### src/rtl/vedic_mul_seq_pkg.sv
// Shared definitions for the mantissa multiplier: FSM encoding, nibble width
// and the counter-width helper.
package vedic_mul_seq_pkg;

    localparam int NIB_W = 4;

    localparam logic [1:0] ST_IDLE = 2'd0;
    localparam logic [1:0] ST_CALC = 2'd1;
    localparam logic [1:0] ST_DONE = 2'd2;

    // A nibble index needs at least one bit even when there is only one nibble.
    function automatic int cnt_w(input int nib);
        return (nib > 1) ? $clog2(nib) : 1;
    endfunction

endpackage

### src/rtl/vedic_mul_seq_vedic4.sv
// Combinational 4x4 unsigned Vedic (Urdhva Tiryakbhyam) multiplier built from
// four 2x2 vertical-and-crosswise blocks.
module vedic_4bit (
    input  logic [3:0] a,
    input  logic [3:0] b,
    output logic [7:0] pp
);

    function automatic logic [3:0] vedic_2bit(input logic [1:0] x, input logic [1:0] y);
        logic [3:0] r;
        logic       t1, t2, t3, c1;
        r[0] = x[0] & y[0];
        t1   = x[1] & y[0];
        t2   = x[0] & y[1];
        r[1] = t1 ^ t2;
        c1   = t1 & t2;
        t3   = x[1] & y[1];
        r[2] = t3 ^ c1;
        r[3] = t3 & c1;
        return r;
    endfunction

    logic [3:0] q0, q1, q2, q3;

    always_comb begin
        q0 = vedic_2bit(a[1:0], b[1:0]);
        q1 = vedic_2bit(a[3:2], b[1:0]);
        q2 = vedic_2bit(a[1:0], b[3:2]);
        q3 = vedic_2bit(a[3:2], b[3:2]);
        pp = {4'b0, q0} + {2'b0, q1, 2'b0} + {2'b0, q2, 2'b0} + {q3, 4'b0};
    end

endmodule

### src/rtl/vedic_mul_seq.sv
// Sequential DATA_W x DATA_W unsigned multiplier: one shared 4x4 Vedic core,
// one nibble-pair partial product per clock, shifted into a 2*DATA_W accumulator.
module vedic_mul_seq
    import vedic_mul_seq_pkg::*;
#(
    parameter int DATA_W = 8
) (
    input  logic                  clk,
    input  logic                  rst,
    input  logic                  start,
    input  logic [DATA_W-1:0]     a,
    input  logic [DATA_W-1:0]     b,
    output logic                  ready,
    output logic                  busy,
    output logic                  done,
    output logic [2*DATA_W-1:0]   product
);

    localparam int NIB   = DATA_W / NIB_W;
    localparam int STEPS = NIB * NIB;
    localparam int CW    = cnt_w(NIB);
    localparam int PW    = 2 * DATA_W;
    localparam logic [CW-1:0] LAST = CW'(NIB - 1);

    generate
        if ((DATA_W % NIB_W) != 0 || STEPS < 1) begin : g_bad_width
            $error("vedic_mul_seq: DATA_W must be a positive multiple of 4");
        end
    endgenerate

    logic [1:0]        state;
    logic [DATA_W-1:0] a_r, b_r;
    logic [PW-1:0]     acc, acc_next;
    logic [CW-1:0]     i, j;
    logic [CW:0]       pos;
    logic [3:0]        a_nib, b_nib;
    logic [7:0]        pp;

    vedic_4bit u_core (
        .a  (a_nib),
        .b  (b_nib),
        .pp (pp)
    );

    // Partial product weight is 16^(i+j); the sum needs one bit more than a counter.
    always_comb begin
        a_nib    = a_r[NIB_W*i +: NIB_W];
        b_nib    = b_r[NIB_W*j +: NIB_W];
        pos      = {1'b0, i} + {1'b0, j};
        acc_next = acc + ({{(PW-8){1'b0}}, pp} << (NIB_W * pos));
    end

    always_ff @(posedge clk) begin
        if (rst) begin
            state   <= ST_IDLE;
            a_r     <= '0;
            b_r     <= '0;
            acc     <= '0;
            i       <= '0;
            j       <= '0;
            product <= '0;
        end else begin
            case (state)
                ST_IDLE: begin
                    if (start) begin
                        a_r   <= a;
                        b_r   <= b;
                        acc   <= '0;
                        i     <= '0;
                        j     <= '0;
                        state <= ST_CALC;
                    end
                end
                ST_CALC: begin
                    acc <= acc_next;
                    if (j == LAST) begin
                        j <= '0;
                        // The final partial product goes straight into product so it is valid with done.
                        if (i == LAST) begin
                            product <= acc_next;
                            state   <= ST_DONE;
                        end else begin
                            i <= i + 1'b1;
                        end
                    end else begin
                        j <= j + 1'b1;
                    end
                end
                ST_DONE: state <= ST_IDLE;
                default: state <= ST_IDLE;
            endcase
        end
    end

    assign ready = (state == ST_IDLE);
    assign busy  = (state == ST_CALC);
    assign done  = (state == ST_DONE);

endmodule
### config.mk
export PLATFORM = ihp-sg13g2
export DESIGN_NAME = vedic_mul_seq
export DESIGN_NICKNAME = d
export VERILOG_FILES = /design/src/rtl/vedic_mul_seq_pkg.sv /design/src/rtl/vedic_mul_seq_vedic4.sv /design/src/rtl/vedic_mul_seq.sv
export SDC_FILE = /design/constraint.sdc
export NUM_CORES = 1
export LEC_CHECK = 0
export BUFFER_PORTS_ARGS = -buffer_cell sg13g2_buf_4
export CORE_MARGIN = 24
export CORE_UTILIZATION = 31
export DETAILED_ROUTE_END_ITERATION = 10
export PLACE_DENSITY = 0.59
export SETUP_SLACK_MARGIN = 0.02
export SLEW_MARGIN = 20
export SYNTH_ARGS = -nofsm -noshare
export SYNTH_HDL_FRONTEND = slang
export SYNTH_SLANG_ARGS = --single-unit
### constraint.sdc
create_clock -name clk -period 4.3 [get_ports clk]
set_input_delay 0.645 -clock clk [delete_from_list [all_inputs] [get_ports clk]]
set_output_delay 0.645 -clock clk [all_outputs]
set_load 0.02 [all_outputs]
==> metrics.csv <==
stage;metric;value;unit
global_routing;grt_pass1_vias;4158;
clock_tree;cts_root_buffer;buf_8;
floorplanning;die_area;0.0428;mm^2
placement;placed_cell_area;0.00843;mm^2
global_routing;grt_max_degree;9;
pwr;vdd_drop_max;3150;uV
global_routing;gr-total-overflow;0;
floorplanning;core;0.0246;mm^2
synthesis;yosysSeqAreaShare;32.5;%
clock_tree;cts.clk_slew.worst_paths;30;ps
floorplanning;die_x;207;um
clock_tree;clk_path_buf_depth;2;
final_layout;diodes;0;
clock_tree;cts_tree;built;
clock_tree;cts_setup_buffers;0;
critical_path;rrSetupSlack;440;ps
detailed_routing;via_per_inst;6.08;
final_layout;fillers;1645;
detailed_routing;finalWirelength;15800;um
sta;fmax;259;MHz
final_layout;layout.nets;693;
final_layout;syn_to_final_growth;10.6;%
sta;final-setup-viol-count;0;
placement;place_congestion;0.474;
floorplanning;io_pins;38;
sta;post-route-period-util;89.7;%
global_routing;antenna_found_initial;0;
detailed_routing;vias;4112;
sta;slew_viol_final;0;
final_layout;multi_input_area;0.00456;mm^2
synthesis;syn-cell-area;0.00784;mm^2
detailed_routing;dr.pass1.iters;4;
pwr;leakage;1.02;uW
critical_path;cp.required;4360;ps
synthesis;ys.flop_type;dfrbpq_1;
critical_path;crit_fanout;8;
placement;io_buffer_count;37;
detailed_routing;drt-initial-drc-count;200;
sta;drv_fanout;0;
sta;skew;4.21;ps
critical_path;cp-start-kind;register;
placement;pre_cts_slack;525;ps
synthesis;synth_warnings;1;
global_routing;grt_pass1_wl;25800;um
synthesis;synth.avg_cell_area;13.4;um^2
clock_tree;cts-hold-fix-buffers;0;
outcome;status;finished, final reports clean;
sta;min_period;3860;ps
detailed_routing;route.detailed.drc;0;
final_layout;drive_gt1_share;10.5;%
sta;finalWorstSetupSlack;443;ps
sta;holdWs;298;ps
floorplanning;tap_cells;0;
sta;relSlewSlack;78.5;%
pwr;power.density;122;mW/mm^2
final_layout;final_area;0.00867;mm^2
sta;tightest_slew;540;ps
placement;place_hpwl;12900;um
detailed_routing;dr_wl_metal3;7050;um
critical_path;crit_path_end_kind;register;
detailed_routing;ant_nets;0;
clock_tree;post_cts_resize_count;0;
floorplanning;rows;41;
clock_tree;h-tree-depth;3;
floorplanning;fp.dieH;207;um
synthesis;ys_types;38;
detailed_routing;dr_wl_metal4;603;um
critical_path;worstPathArrival;3920;ps
clock_tree;cts_buffers;9;
final_layout;regArea;0.00255;mm^2
global_routing;grt_usage;5.12;%
synthesis;synthCells;583;
clock_tree;clk_latency;180;ps
sta;rsz0062_at_grt;no;
synthesis;synth.ff_latch_count;52;
detailed_routing;drt-metal2-wl;8170;um
hold_path;hold_path_class;register to register;
run;maxCapViolations;0;
sta;hold_viol_final;0;
detailed_routing;wl_per_cell;23.4;um
critical_path;path_class;register to register;
floorplanning;start_util;31.8;%
clock_tree;clkSinkCount;52;
sta;fin_tns_setup;0;ps
-- worst max-delay path, cell delays in order (launching register included) --
cell and delay (ps):
dfrbpq_1 240, mux2_1 260, buf_1 140, buf_1 150, nand2_1 80, o21ai_1 90, a221oi_1 220, or2_1 150
a21oi_2 110, a21o_1 150, a221oi_1 460, mux2_1 200, a22oi_1 190, nand3b_1 180, nor4_2 150, nor4_2 100
or3_1 190, a21oi_2 80, o21ai_1 80, a221oi_1 240, mux2_1 220, a21oi_2 50
-- registers in the layout, indices dropped and copies added (netlist names) --
signal,flops
acc,16
product,16
a_r,8
j,1
i,1
state,2
b_r,8
-- area by class of cell --
class | instances | area share [%]
Tie cell | 52 | 4.35
Timing Repair Buffer | 77 | 9.57
Multi-Input combinational cell | 461 | 52.6
Clock inverter | 4 | 0.251
Inverter | 21 | 1.36
Sequential cell | 52 | 29.4
Clock buffer | 9 | 2.45
-- stage by stage --
stage	util [%]	instances	total power, uW
2_1_floorplan	-	634	763
3_3_place_gp	34.2	663	783
3_5_place_dp	34.2	663	784
4_1_cts	35.2	676	1070
5_1_grt	35.2	676	1100
6_report	35.2	676	1060
-- path summary, 6_finish.rpt --
check / from / end / cells after the start
worst min-delay path: product[0]$_SDFFE_PP0P_ / product[0]$_SDFFE_PP0P_ / 2
worst min register to register: product[0]$_SDFFE_PP0P_ / product[0]$_SDFFE_PP0P_ / 2
worst max-delay path: j$_SDFFE_PP0P_ / acc[15]$_SDFFE_PP0P_ / 21
worst max register to register: j$_SDFFE_PP0P_ / acc[15]$_SDFFE_PP0P_ / 21
-- report_power, final --
part           internal [uW]  switching (uW)
registers                667            5.68
logic                   38.7            66.6
clock network            157             123
-- cells in the final DEF (no fill, tap or decap), types with 15 or more instances in the layout --
cell,instances
a21o_1,18
a21oi_1,54
a22oi_1,20
and2_1,22
buf_1,39
buf_4,37
dfrbpq_1,52
inv_1,23
nand2_1,89
nand2b_1,15
nor2_1,55
nor3_1,22
o21ai_1,40
tiehi,52
xnor2_1,20
-- logic make-up (layout without fill, tap and decap cells) --
kind of cell	count (synthesis)	in the layout	share of synthesized area (%)
and+or+nand+nor	265	265	28.9
AOI/OAI and AO/OA	153	153	20.5
buffers and inverters	69	111	9.19
DFF	52	52	32.5
xor gates and xnor gates	27	27	5.00
muxes	16	16	3.80
other	1	52	0.0926
-- synth_stat cells (3+ instances only) --
master / number / area [um^2]
or4_1: 3 / 43.5
nand2_1: 89 / 646
xor2_1: 7 / 102
buf_2: 5 / 45.4
nand3_1: 12 / 109
mux2_2: 4 / 79.8
nor3_1: 22 / 200
xnor2_1: 20 / 290
a21o_1: 18 / 229
a21oi_2: 10 / 145
mux2_1: 12 / 218
inv_1: 19 / 103
nand2_2: 4 / 43.5
nand2b_1: 15 / 136
buf_1: 26 / 189
a221oi_1: 11 / 160
nand3b_1: 7 / 88.9
buf_4: 6 / 87.1
or2_1: 12 / 109
nand4_1: 6 / 65.3
buf_8: 10 / 236
o21ai_1: 40 / 363
nor2b_1: 6 / 54.4
a21oi_1: 54 / 490
dfrbpq_1: 52 / 2550
a22oi_1: 20 / 217
nor2_1: 55 / 399
and2_1: 22 / 200
-- layer usage --
metal / global-route usage (%) / share of wire (%) / vias to the layer above
Metal4: 0 / 3.8 / 2
Metal3: 8.28 / 45 / 98
Metal5: 0 / 0.019 / -
Metal2: 12.7 / 52 / 1849
Metal1: - / - / 2163
(Power assumes the default switching activity.)
